$ cat config.mk
export PLATFORM = ihp-sg13g2
export DESIGN_NAME = wave_gen_dds_flat
export DESIGN_NICKNAME = d
export VERILOG_FILES = /design/src/rtl/wave_gen_dds_if.sv /design/src/rtl/wave_gen_dds.sv /design/src/flat_wrapper.sv
export SDC_FILE = /design/constraint.sdc
export NUM_CORES = 1
export LEC_CHECK = 0
export BUFFER_PORTS_ARGS = -buffer_cell sg13g2_buf_2
export CORE_ASPECT_RATIO = 0.75
export CORE_MARGIN = 30
export CORE_UTILIZATION = 36
export CTS_CLUSTER_DIAMETER = 150
export DETAILED_ROUTE_END_ITERATION = 8
export MAX_ROUTING_LAYER = Metal4
export PLACE_DENSITY = 0.56
export SYNTH_ARGS = -nofsm -noshare
export SYNTH_HDL_FRONTEND = slang
export SYNTH_SLANG_ARGS = --single-unit
$ cat constraint.sdc
create_clock -name sys_clk -period 1.4 [get_ports sys_clk]
set_input_delay 0.07 -clock sys_clk [delete_from_list [all_inputs] [get_ports sys_clk]]
set_output_delay 0.07 -clock sys_clk [all_outputs]
set_load 0.02 [all_outputs]
$ cat src/rtl/wave_gen_dds_if.sv
// Sample-stream bundle between the waveform generator (master) and its consumer (slave).
// The slave side also supplies the one-hot waveform request.
interface wave_gen_dds_if;
  logic [3:0] wave_select;
  logic [7:0] data_out;
  logic       data_valid;
  logic       cycle_start;

  modport master (
    input  wave_select,
    output data_out,
    output data_valid,
    output cycle_start
  );

  modport slave (
    output wave_select,
    input  data_out,
    input  data_valid,
    input  cycle_start
  );
endinterface

$ cat src/rtl/wave_gen_dds.sv
// DDS waveform generator: a 32-bit phase accumulator feeds an 8-bit sine/square/
// triangle/sawtooth shaper. The waveform is switched only at a phase wrap.
module wave_gen_dds #(
  parameter logic [31:0] FREQ_CTRL  = 32'd42949,
  parameter logic [7:0]  PHASE_CTRL = 8'd0
) (
  input logic            sys_clk,
  input logic            sys_rst,
  wave_gen_dds_if.master bus
);

  localparam logic [7:0] MIDSCALE = 8'd128;

  // Quarter-wave table: round(127*sin(2*pi*(i+0.5)/256)).
  function automatic logic [6:0] sine_quarter(input logic [5:0] idx);
    logic [6:0] q;
    case (idx)
      6'd0:  q = 7'd2;    6'd1:  q = 7'd5;    6'd2:  q = 7'd8;    6'd3:  q = 7'd11;
      6'd4:  q = 7'd14;   6'd5:  q = 7'd17;   6'd6:  q = 7'd20;   6'd7:  q = 7'd23;
      6'd8:  q = 7'd26;   6'd9:  q = 7'd29;   6'd10: q = 7'd32;   6'd11: q = 7'd35;
      6'd12: q = 7'd38;   6'd13: q = 7'd41;   6'd14: q = 7'd44;   6'd15: q = 7'd47;
      6'd16: q = 7'd50;   6'd17: q = 7'd53;   6'd18: q = 7'd56;   6'd19: q = 7'd58;
      6'd20: q = 7'd61;   6'd21: q = 7'd64;   6'd22: q = 7'd67;   6'd23: q = 7'd69;
      6'd24: q = 7'd72;   6'd25: q = 7'd74;   6'd26: q = 7'd77;   6'd27: q = 7'd79;
      6'd28: q = 7'd82;   6'd29: q = 7'd84;   6'd30: q = 7'd86;   6'd31: q = 7'd89;
      6'd32: q = 7'd91;   6'd33: q = 7'd93;   6'd34: q = 7'd95;   6'd35: q = 7'd97;
      6'd36: q = 7'd99;   6'd37: q = 7'd101;  6'd38: q = 7'd103;  6'd39: q = 7'd105;
      6'd40: q = 7'd106;  6'd41: q = 7'd108;  6'd42: q = 7'd110;  6'd43: q = 7'd111;
      6'd44: q = 7'd113;  6'd45: q = 7'd114;  6'd46: q = 7'd115;  6'd47: q = 7'd117;
      6'd48: q = 7'd118;  6'd49: q = 7'd119;  6'd50: q = 7'd120;  6'd51: q = 7'd121;
      6'd52: q = 7'd122;  6'd53: q = 7'd123;  6'd54: q = 7'd124;  6'd55: q = 7'd124;
      6'd56: q = 7'd125;  6'd57: q = 7'd125;  6'd58: q = 7'd126;  6'd59: q = 7'd126;
      6'd60: q = 7'd127;  6'd61: q = 7'd127;  6'd62: q = 7'd127;  6'd63: q = 7'd127;
      default: q = 7'd127;
    endcase
    return q;
  endfunction

  function automatic logic is_onehot(input logic [3:0] s);
    return (s != 4'd0) && ((s & (s - 4'd1)) == 4'd0);
  endfunction

  function automatic logic [7:0] shape(input logic [7:0] p, input logic [3:0] sel);
    logic [5:0] idx;
    logic [7:0] q;
    logic [7:0] r;
    idx = p[6] ? ~p[5:0] : p[5:0];
    q   = {1'b0, sine_quarter(idx)};
    case (sel)
      4'b0001: r = p[7] ? (8'd127 - q) : (8'd128 + q);
      4'b0010: r = p[7] ? 8'd0 : 8'd255;
      4'b0100: r = p[7] ? (8'd255 - {p[6:0], 1'b0}) : {p[6:0], 1'b0};
      4'b1000: r = p;
      default: r = MIDSCALE;
    endcase
    return r;
  endfunction

  logic [32:0] acc_sum;
  logic        wrap;

  logic [31:0] phase_acc_p1;
  logic        wrap_p1;
  logic [3:0]  active_sel_p1;
  logic        vld_p1;

  logic [7:0]  addr_p2;
  logic [3:0]  sel_p2;
  logic        wrap_p2;

  logic [7:0]  data_p3;
  logic        cs_p3;
  logic        vld_p3;

  assign acc_sum = {1'b0, phase_acc_p1} + {1'b0, FREQ_CTRL};
  assign wrap    = acc_sum[32];

  // Stage 1: phase accumulation and wrap-gated select capture; an invalid
  // active select is refreshed every clock so start-up needs no wrap.
  always_ff @(posedge sys_clk or posedge sys_rst) begin
    if (sys_rst) begin
      phase_acc_p1  <= 32'd0;
      wrap_p1       <= 1'b0;
      active_sel_p1 <= 4'b0000;
      vld_p1        <= 1'b0;
    end else begin
      phase_acc_p1 <= acc_sum[31:0];
      wrap_p1      <= wrap;
      vld_p1       <= 1'b1;
      if (wrap || !is_onehot(active_sel_p1))
        active_sel_p1 <= bus.wave_select;
    end
  end

  // Stage 2: table address; the wrap flag travels with the address whose
  // phase it produced, so cycle_start lands on the period's first sample.
  always_ff @(posedge sys_clk or posedge sys_rst) begin
    if (sys_rst) begin
      addr_p2 <= 8'd0;
      sel_p2  <= 4'b0000;
      wrap_p2 <= 1'b0;
    end else begin
      addr_p2 <= phase_acc_p1[31:24] + PHASE_CTRL;
      sel_p2  <= active_sel_p1;
      wrap_p2 <= wrap_p1;
    end
  end

  // Stage 3: waveform shaping and output registers
  always_ff @(posedge sys_clk or posedge sys_rst) begin
    if (sys_rst) begin
      data_p3 <= MIDSCALE;
      cs_p3   <= 1'b0;
      vld_p3  <= 1'b0;
    end else begin
      data_p3 <= shape(addr_p2, sel_p2);
      cs_p3   <= wrap_p2;
      vld_p3  <= vld_p1;
    end
  end

  assign bus.data_out    = data_p3;
  assign bus.cycle_start = cs_p3;
  assign bus.data_valid  = vld_p3;

endmodule

$ cat src/flat_wrapper.sv
// flat-port wrapper written by rule: the top's interface ports become plain ports
module wave_gen_dds_flat 
#(
  parameter logic [31:0] FREQ_CTRL  = 32'd42949,
  parameter logic [7:0]  PHASE_CTRL = 8'd0
)
  (sys_clk, sys_rst, bus_wave_select, bus_data_out, bus_data_valid, bus_cycle_start);
  wave_gen_dds_if bus_i ();
  input logic sys_clk;
  input logic sys_rst;
  input wire logic [$bits(bus_i.wave_select)-1:0] bus_wave_select;
  output wire logic [$bits(bus_i.data_out)-1:0] bus_data_out;
  output wire logic [$bits(bus_i.data_valid)-1:0] bus_data_valid;
  output wire logic [$bits(bus_i.cycle_start)-1:0] bus_cycle_start;
  assign bus_i.wave_select = bus_wave_select;
  assign bus_data_out = bus_i.data_out;
  assign bus_data_valid = bus_i.data_valid;
  assign bus_cycle_start = bus_i.cycle_start;
  wave_gen_dds #(.FREQ_CTRL(FREQ_CTRL), .PHASE_CTRL(PHASE_CTRL)) u_core (.sys_clk(sys_clk), .sys_rst(sys_rst), .bus(bus_i));
endmodule
==> flow_summary.toml, run 1 <==
[global_routing]
track_usage_pct = 6.18
grt-busiest-layer = "Metal2"
antenna_found_initial = 0
grt_pass1_wl_um = 20500
grt_use_metal4_pct = 0
grt_pass1_vias = 3490
metal2_usage_pct = 9.79
grt_use_metal3_pct = 8.14
grt_max_degree = 17
grt_overflow = 0

[routing]
drc = 0
wire_per_inst_um = 23.0
firstDrtPassIters = 4
viasPerCell = 6.05
drt_iter0_drc = 186
ant_nets = 0
drt_wl_total_um = 12800
vias = 3349

[setup_path]
crit_top_cell = "nand2_1"
crit_chain = "buf_2 > nand2_1 > o21ai_1 > a221oi_1 > nor3_1 > a21oi_1 > mux2_1 > nand2_1"
path_buf_inv = 1
critPathArrivalTime_ns = 1.51
r2r_start = "u_core.addr_p2[6]$_DFF_PP0_"
worst-path-max-fanout = 8
r2r-end = "u_core.bus.data_out[1]$_DFF_PP0_"
crit_slowest_cell = "dfrbpq_1"
worst-endpoint-required_ns = 1.56
slowest_delay_ns = 0.30
crit_type = "reg -> reg"
r2r_cells = 8
worstSetupStartpointType = "register"
path_delay_family = "compound AO/OA/AOI/OAI gates"
reg2reg_slack_ns = 0.05
worstSetupEndpointType = "register"

[timing]
hold_viol = 0
drv_slew = 0
whs_ns = 0.118
fmax_mhz = 741
fin_crit_sh_pct = 96.4
rsz0062_at_grt = "true"
worst_pin_slew_ns = 0.286
setup_viol = 0
setup_tns_ns = 0
drv_fanout = 1
fin_worst_skew_ns = 0.00334
fin_crit_ns = 1.35
max_slew_margin_pct = 88.6

[floorplanning]
coreArea_mm2 = 0.0186
die_area_mm2 = 0.0391
die_w_um = 219
initial_core_util_pct = 36.6
num_tap_cells = 0
dieHeight_um = 179
std_cell_rows = 31
ios = 16

[power_and_ir_drop]
internal-power_uw = 4530
irDropWorstVdd_v = 0.116
power_leakage_uw = 0.688
powerDensity_mw_per_mm2 = 662
p_clk_share_pct = 41.7
power_switching_share_pct = 18.5
p_comb_share_pct = 9.9
power_frac_seq_pct = 48.4
power.total_uw = 5560
p_sw_uw = 1030

[clocking]
cts_tree = "done"
clockBufferDepth = 2
ctsHtreeMaxLevel = 4
ctsRootBufferMaster = "buf_8"
cts_buffers = 17
clock_latency_ns = 0.29
path_clk_slew_ns = 0.03
cts_sinks = 61

[logic_synthesis]
yosys.area.top_type = "dfrbpq_1"
seq_area_frac_synth_pct = 44.0
yosysWarnings = 1
synth_top_cell_area_share_pct = 44.0
yosys_register_bits = 61
syn_inst = 440
synth_ff_type = "dfrbpq_1"
syn_nets = 446
netlist_area_mm2 = 0.00680
syn_area_per_cell_um2 = 15.5
ys_types = 35
synth_area_leaders = "dfrbpq_1, o21ai_1, xnor2_1"

[run_status]
status = "finished with violations"
violations = "max-fanout violations"

[final_layout]
final_common_cell = "buf_1"
nFillCells = 1130
nets = 559
final_cell_mix = "buf_1, dfrbpq_1, o21ai_1"
final_area_mm2 = 0.00841
drive_gt1_share_pct = 13.5
n_antenna_cell = 0
syn_to_final_growth_pct = 23.7

[placement]
port_buffers = 15
dp_hpwl_um = 10100
place.gp.congestion = 0.608
placed_area_mm2 = 0.00746

[hold_path]
hold_class = "in -> async"

[run]
maxCapViolCount = 0
## synthesized netlist by cell type, types with 3 or more instances
| cell | instances |
|---|---|
| dfrbpq_1 | 61 |
| o21ai_1 | 48 |
| nand2_1 | 36 |
| nor2_1 | 27 |
| xnor2_1 | 26 |
| a21oi_1 | 22 |
| nand2b_1 | 20 |
| xor2_1 | 19 |
| nand3_1 | 18 |
| nor2b_1 | 18 |
| a22oi_1 | 16 |
| buf_1 | 15 |
| buf_2 | 15 |
| a221oi_1 | 14 |
| inv_1 | 14 |
| and2_1 | 12 |
| nand3b_1 | 8 |
| a21o_1 | 7 |
| or2_1 | 7 |
| mux2_1 | 6 |
| nand4_1 | 6 |
| nor4_1 | 4 |
| and3_1 | 3 |
| and4_1 | 3 |
| buf_4 | 3 |
## cell families after synthesis
logic type	after synthesis	share of synthesized area (%)
multiplexers	6	1.60
XOR/XNOR	45	9.61
buffers and inverters	48	5.71
AO/OA/AOI/OAI	109	16.6
AND/OR/NAND/NOR	170	22.4
flip-flops	61	44.0
other	1	0.107
## how the worst max path moves through the flow
stage / start / end / slack (ns) / depth (start not counted)
CTS: u_core.addr_p2[1]$_DFF_PP0_ / u_core.bus.data_out[1]$_DFF_PP0_ / 0.03 / 8
finish: u_core.addr_p2[6]$_DFF_PP0_ / u_core.bus.data_out[1]$_DFF_PP0_ / 0.05 / 8
floorplan: sys_rst / u_core.active_sel_p1[0]$_DFFE_PP0P_ / 0.05 / 1
global route: u_core.phase_acc_p1[4]$_DFF_PP0_ / u_core.phase_acc_p1[30]$_DFF_PP0_ / -0.07 / 8
detailed placement: u_core.phase_acc_p1[8]$_DFF_PP0_ / u_core.active_sel_p1[3]$_DFFE_PP0P_ / 0.004 / 7
global placement: u_core.addr_p2[1]$_DFF_PP0_ / u_core.bus.data_out[0]$_DFF_PP0_ / -0.02 / 8
## state kept, by name, indices dropped and copies added, names as in the netlist
register,flops
u_core.wrap_p1,1
u_core.bus.data_out,8
u_core.phase_acc_p1,32
u_core.sel_p2,4
u_core.vld_p1,1
u_core.bus.cycle_start,1
u_core.wrap_p2,1
u_core.bus.data_valid,1
u_core.active_sel_p1,4
u_core.addr_p2,8
## metrics by stage
| step | worst slack [ns] | std cells | util [%] |
|---|---|---|---|
| 2_1_floorplan | 0.0517 | 440 | - |
| 3_3_place_gp | -0.0206 | 523 | 40.2 |
| 3_5_place_dp | 0.00394 | 523 | 40.2 |
| 4_1_cts | 0.0251 | 547 | 44.7 |
| 5_1_grt | -0.0683 | 554 | 45.3 |
| 6_report | 0.0501 | 554 | 45.3 |
## metal layers
metal,share of wire (%),wire (um),vias to the layer above
Metal2,47,6010,1498
Metal1,-,-,1791
Metal4,2.1,271,0
Metal5,0,0,-
Metal3,51,6490,60
## power groups by stage
| stage | clock [uW] | sequential [uW] | combinational [uW] |
|---|---|---|---|
| after floorplan | 0 | 2670 | 409 |
| after global placement | 0 | 2700 | 528 |
| after detailed placement | 0 | 2710 | 545 |
| after CTS | 2360 | 2700 | 552 |
| after global routing | 2440 | 2710 | 616 |
| final | 2320 | 2700 | 549 |
## cell type report
| cell class | count | area (um^2) | share of cell area, % |
|---|---|---|---|
| multi-input combinational | 330 | 3440 | 40.9 |
| clock inverter | 3 | 16.3 | 0.194 |
| sequential | 61 | 3000 | 35.7 |
| inverter | 14 | 78.0 | 0.928 |
| clock buffer | 17 | 749 | 8.91 |
| timing repair buffer | 128 | 1120 | 13.3 |
| tie | 1 | 7.26 | 0.0863 |
## what timing repair did
action / in CTS / in global routing
endpoints found under the hold margin: 4 / 0
gates resized for setup: 2 / 18
setup buffers: 0 / 7
setup endpoints to repair: 3 / 20
pin swaps: 0 / 16
hold buffers: 4 / 0
Power figures use the tool's default switching activity.
==> run 2, diff against run 1 <==
--- a/config.mk
+++ b/config.mk
@@ -12,7 +12,7 @@
 export CTS_CLUSTER_DIAMETER = 150
 export DETAILED_ROUTE_END_ITERATION = 8
 export MAX_ROUTING_LAYER = Metal4
-export PLACE_DENSITY = 0.56
+export SLEW_MARGIN = 20
 export SYNTH_ARGS = -nofsm -noshare
 export SYNTH_HDL_FRONTEND = slang
 export SYNTH_SLANG_ARGS = --single-unit
==> run 2 against run 1 <==
The flow still finishes with violations (max-fanout violations). Global-route usage is 0.25 points lower. First-iteration DRC count decreased by 1.6%. Routed wire length fell by 1.6%. Setup slack got worse by 0.017 ns. Non-clock buffer count increased by 1. Utilization up 0.22 points. Final cell count increased by 0.18%. Clock power about the same. Highest routed layer unchanged. Combinational power rose by 2%.
==> flow_summary.toml, run 2 (same netlist as run 1, synthesis figures left out) <==
[clocking]
cts_sinks = 61
ctsHtreeMaxLevel = 4
path_clk_slew_ns = 0.03
ctsRootBufferMaster = "buf_8"
clock_latency_ns = 0.29
cts_tree = "done"
cts_buffers = 17
clockBufferDepth = 2

[placement]
dp_hpwl_um = 9650
place.gp.congestion = 0.607
post-place-ws_ns = -0.0997
port_buffers = 15
dp_cells = 524

[timing]
worst_pin_slew_ns = 0.289
fin_crit_ns = 1.37
max_slew_margin_pct = 88.5
hold_viol = 0
fin_crit_sh_pct = 97.6
setup_ws_ns = 0.0333
whs_ns = 0.146
fmax_mhz = 732
fin_worst_skew_ns = 0.00385
drv_fanout = 1
setup_viol = 0
drv_slew = 0
rsz0062_at_grt = "true"

[final_layout]
register_area_mm2 = 0.00299
drive_gt1_share_pct = 13.7
largest_reg_flops = 32
n_antenna_cell = 0
syn_to_final_growth_pct = 24.3
final_common_cell = "buf_1"
top_register = "u_core.phase_acc_p1"
multi_input_area_mm2 = 0.00346
nFillCells = 1084
nets = 560
finalCoreUtilization_pct = 45.5
final_cell_mix = "buf_1, dfrbpq_1, o21ai_1"
layout.cells.non_filler = 555

[global_routing]
track_usage_pct = 5.93
antenna_found_initial = 0
grt_pass1_wl_um = 20200
grt_overflow = 0
grt_pass1_vias = 3527
grt_max_degree = 17

[floorplanning]
die_area_mm2 = 0.0391
initial_core_util_pct = 36.6
dieHeight_um = 179
ios = 16
std_cell_rows = 31
num_tap_cells = 0
die_w_um = 219
coreArea_mm2 = 0.0186

[routing]
viasPerCell = 6.26
firstDrtPassIters = 4
wl_metal2_um = 6070
wl_metal3_um = 5870
wire_per_inst_um = 22.6
route.metal4.wl_um = 622
ant_nets = 0
drc = 0
vias = 3476
drt_wl_total_um = 12600
top_layer = "Metal4"
drt_iter0_drc = 183

[setup_path]
worstSetupStartpointType = "register"
critPathArrivalTime_ns = 1.54
worst-endpoint-required_ns = 1.57
crit_type = "reg -> reg"
worst-path-max-fanout = 5
crit_start = "u_core.phase_acc_p1[5]$_DFF_PP0_"
worstSetupEndpointType = "register"
r2r_start = "u_core.phase_acc_p1[5]$_DFF_PP0_"

[power_and_ir_drop]
power_frac_seq_pct = 48.3
p_comb_share_pct = 10.0
irDropWorstVdd_v = 0.0130
internal-power_uw = 4540
powerDensity_mw_per_mm2 = 658
power.total_uw = 5560
p_clk_share_pct = 41.7
power_switching_share_pct = 18.4
p_sw_uw = 1020
power_leakage_uw = 0.691

[hold_path]
hold_class = "in -> async"

[run_status]
status = "finished with violations"
violations = "max-fanout violations"

[run]
maxCapViolCount = 0
-- run 2: path summary, 6_finish.rpt --
kind                                                      to  slack [ns]  cells after the start
setup reg to reg           u_core.phase_acc_p1[31]$_DFF_PP0_        0.03                      8
hold reg to reg              u_core.bus.data_valid$_DFF_PP0_        0.19                      0
hold / removal              u_core.phase_acc_p1[3]$_DFF_PP0_        0.15                      2
max in group asynchronous  u_core.phase_acc_p1[30]$_DFF_PP0_        0.81                      4
min in group sys_clk         u_core.bus.data_valid$_DFF_PP0_        0.19                      0
setup / recovery           u_core.phase_acc_p1[31]$_DFF_PP0_        0.03                      8
-- run 2: metal layers --
layer   GRT usage (%)  vias to the layer above
Metal4         0.0228                        0
Metal3           7.18                      121
Metal1              -                     1794
Metal2           10.2                     1561
Metal5              -                        -
-- run 2: power by group through the flow --
stage | Combinational (uW) | Sequential, uW | Clock (uW)
after floorplan | 409 | 2670 | 0
after global placement | 528 | 2690 | 0
after detailed placement | 555 | 2700 | 0
after CTS | 564 | 2690 | 2350
after global routing | 615 | 2700 | 2420
final | 558 | 2690 | 2320
-- run 2: per-stage QoR --
stage          setup TNS, ns  area (um^2)
2_1_floorplan              0         6800
3_3_place_gp               0         7480
3_5_place_dp          -0.240         7490
4_1_cts                    0         8330
5_1_grt               -0.101         8450
6_report                   0         8450
-- run 2: timing repair --
action                                  CTS  global route
pin swaps                                 2             8
endpoints found under the hold margin     4             0
gates resized for setup                   6            15
setup buffers                             0             7
endpoints found under the setup margin   10            18
hold buffers                              4             0
-- run 2: cell type report --
cell class	count	share of cell area, %
Tie cell	1	0.0859
Inverter	14	0.902
Timing Repair Buffer	129	13.6
Sequential cell	61	35.4
Clock buffer	17	8.87
Multi-Input combinational cell	330	41.0
Clock inverter	3	0.193
-- run 2: critical path: stages, from the launching register on --
cell	delay [ns]
dfrbpq_1	0.18
nand3_1	0.10
or2_1	0.14
a21o_2	0.14
o21ai_1	0.17
and2_2	0.18
buf_2	0.09
nand4_1	0.13
xnor2_1	0.11
==> run 3, diff against run 2 <==
--- a/config.mk
+++ b/config.mk
@@ -6,12 +6,13 @@
 export NUM_CORES = 1
 export LEC_CHECK = 0
 export BUFFER_PORTS_ARGS = -buffer_cell sg13g2_buf_2
-export CORE_ASPECT_RATIO = 0.75
+export CORE_ASPECT_RATIO = 0.6
 export CORE_MARGIN = 30
 export CORE_UTILIZATION = 36
 export CTS_CLUSTER_DIAMETER = 150
 export DETAILED_ROUTE_END_ITERATION = 8
 export MAX_ROUTING_LAYER = Metal4
+export PLACE_DENSITY = 0.61
 export SLEW_MARGIN = 20
 export SYNTH_ARGS = -nofsm -noshare
 export SYNTH_HDL_FRONTEND = slang
==> run 3 against run 2 <==
The run still ends with max-fanout violations unresolved. Clock skew grew 0.013 ns. Utilization shrank 0.79 points. Sequential share of layout area grew 0.29 points. Highest routed layer unchanged.
==> flow_summary.toml, run 3 (same netlist as run 1, synthesis figures left out) <==
[routing]
drc = 0
drt_wl_total_um = 13300
drt_iter0_drc = 190
ant_nets = 0
firstDrtPassIters = 4
vias = 3434
wire_per_inst_um = 24.3
viasPerCell = 6.28

[global_routing]
grt_overflow = 0
antenna_found_initial = 0
track_usage_pct = 6.45
metal2_usage_pct = 9.88
grt_pass1_vias = 3663
grt_use_metal3_pct = 8.87
grt_pass1_wl_um = 21700
grt_use_metal4_pct = 0
grt_max_degree = 17
grt-busiest-layer = "Metal2"

[timing]
fmax_mhz = 748
setup_ws_ns = 0.0627
hold_viol = 0
worst_pin_slew_ns = 0.342
setup_tns_ns = 0
fin_crit_sh_pct = 95.5
drv_fanout = 1
fin_worst_skew_ns = 0.0168
fin_crit_ns = 1.34
setup_viol = 0
whs_ns = 0.106
drv_slew = 0
max_slew_margin_pct = 86.4

[setup_path]
r2r-end = "u_core.bus.data_out[0]$_DFF_PP0_"
reg2reg_slack_ns = 0.06
worstSetupEndpointType = "register"
worstSetupStartpointType = "register"
worst-endpoint-required_ns = 1.56
r2r_cells = 9
critPathArrivalTime_ns = 1.50
crit_type = "reg -> reg"
r2r_start = "u_core.addr_p2[1]$_DFF_PP0_"
critical_path.endpoint = "u_core.bus.data_out[0]$_DFF_PP0_"
crit_start = "u_core.addr_p2[1]$_DFF_PP0_"
worst-path-max-fanout = 8

[clocking]
cts_sinks = 61
clock_latency_ns = 0.30
path_clk_slew_ns = 0.03
ctsRootBufferMaster = "buf_8"
cts_buffers = 17
ctsHtreeMaxLevel = 4
clockBufferDepth = 2
cts_tree = "done"

[final_layout]
final_cell_mix = "buf_1, dfrbpq_1, o21ai_1"
finalCoreUtilization_pct = 44.7
layout.cells.non_filler = 547
final_common_cell = "buf_1"
syn_to_final_growth_pct = 23.3
nets = 552
top_register = "u_core.phase_acc_p1"
largest_reg_flops = 32
drive_gt1_share_pct = 13.9
n_antenna_cell = 0

[floorplanning]
num_tap_cells = 0
dieHeight_um = 166
std_cell_rows = 28
die_w_um = 237
ios = 16
initial_core_util_pct = 36.3
die_area_mm2 = 0.0395
coreArea_mm2 = 0.0187

[power_and_ir_drop]
powerDensity_mw_per_mm2 = 666
irDropWorstVdd_v = 0.0156
power_leakage_uw = 0.704

[placement]
post-place-ws_ns = -0.0889
dp_hpwl_um = 10500
place.gp.congestion = 0.597
dp_cells = 521
port_buffers = 15

[run]
maxCapViolCount = 0

[run_status]
violations = "max-fanout violations"
status = "finished with violations"

[hold_path]
hold_class = "in -> async"
[run 3: worst min path at each step]
stage	slack (ns)	to	start	cells past startpoint
finish	0.11	u_core.sel_p2[2]$_DFF_PP0_	sys_rst	3
global route	0.1	u_core.sel_p2[2]$_DFF_PP0_	sys_rst	3
CTS	0.11	u_core.sel_p2[2]$_DFF_PP0_	sys_rst	3
detailed placement	0.19	u_core.bus.cycle_start$_DFF_PP0_	u_core.wrap_p2$_DFF_PP0_	0
global placement	0.19	u_core.bus.cycle_start$_DFF_PP0_	u_core.wrap_p2$_DFF_PP0_	0
floorplan	0.17	u_core.active_sel_p1[3]$_DFFE_PP0P_	bus_wave_select[3]	2
[run 3: power by group]
part | switching (uW) | total (uW) | internal [uW]
registers | 100 | 2680 | 2580
clock network | 624 | 2340 | 1710
logic | 320 | 563 | 243
[run 3: critical path: stages (launching register included)]
cell	delay, ns
dfrbpq_2	0.23
buf_8	0.09
buf_4	0.11
buf_1	0.07
nand2b_1	0.12
o21ai_1	0.15
a21oi_1	0.07
a221oi_1	0.19
xnor2_1	0.13
o21ai_1	0.07
[run 3: repair_timing]
item | CTS | global route
hold endpoints to repair | 4 | 0
hold buffers | 4 | 0
pin swaps | 0 | 8
setup endpoints to repair | 7 | 20
resized for setup | 4 | 16
setup buffers | 0 | 2
[run 3: per-stage QoR]
step	instance area, um^2	total power [uW]
2_1_floorplan	6800	3080
6_report	8380	5580
3_5_place_dp	7460	3260
4_1_cts	8310	5630
5_1_grt	8380	5790
3_3_place_gp	7460	3220
[run 3: area by class of cell]
type | count | area [um^2]
Fill cell | 1118 | 10400
Multi-Input combinational cell | 330 | 3460
Sequential cell | 61 | 3000
Timing Repair Buffer | 121 | 1080
Clock buffer | 17 | 749
Inverter | 14 | 78.0
Clock inverter | 3 | 16.3
Tie cell | 1 | 7.26
[run 3: routing by layer]
metal	part of all wire, %	wire, um
Metal5	0	0
Metal4	2.8	371
Metal3	51	6780
Metal2	46	6120
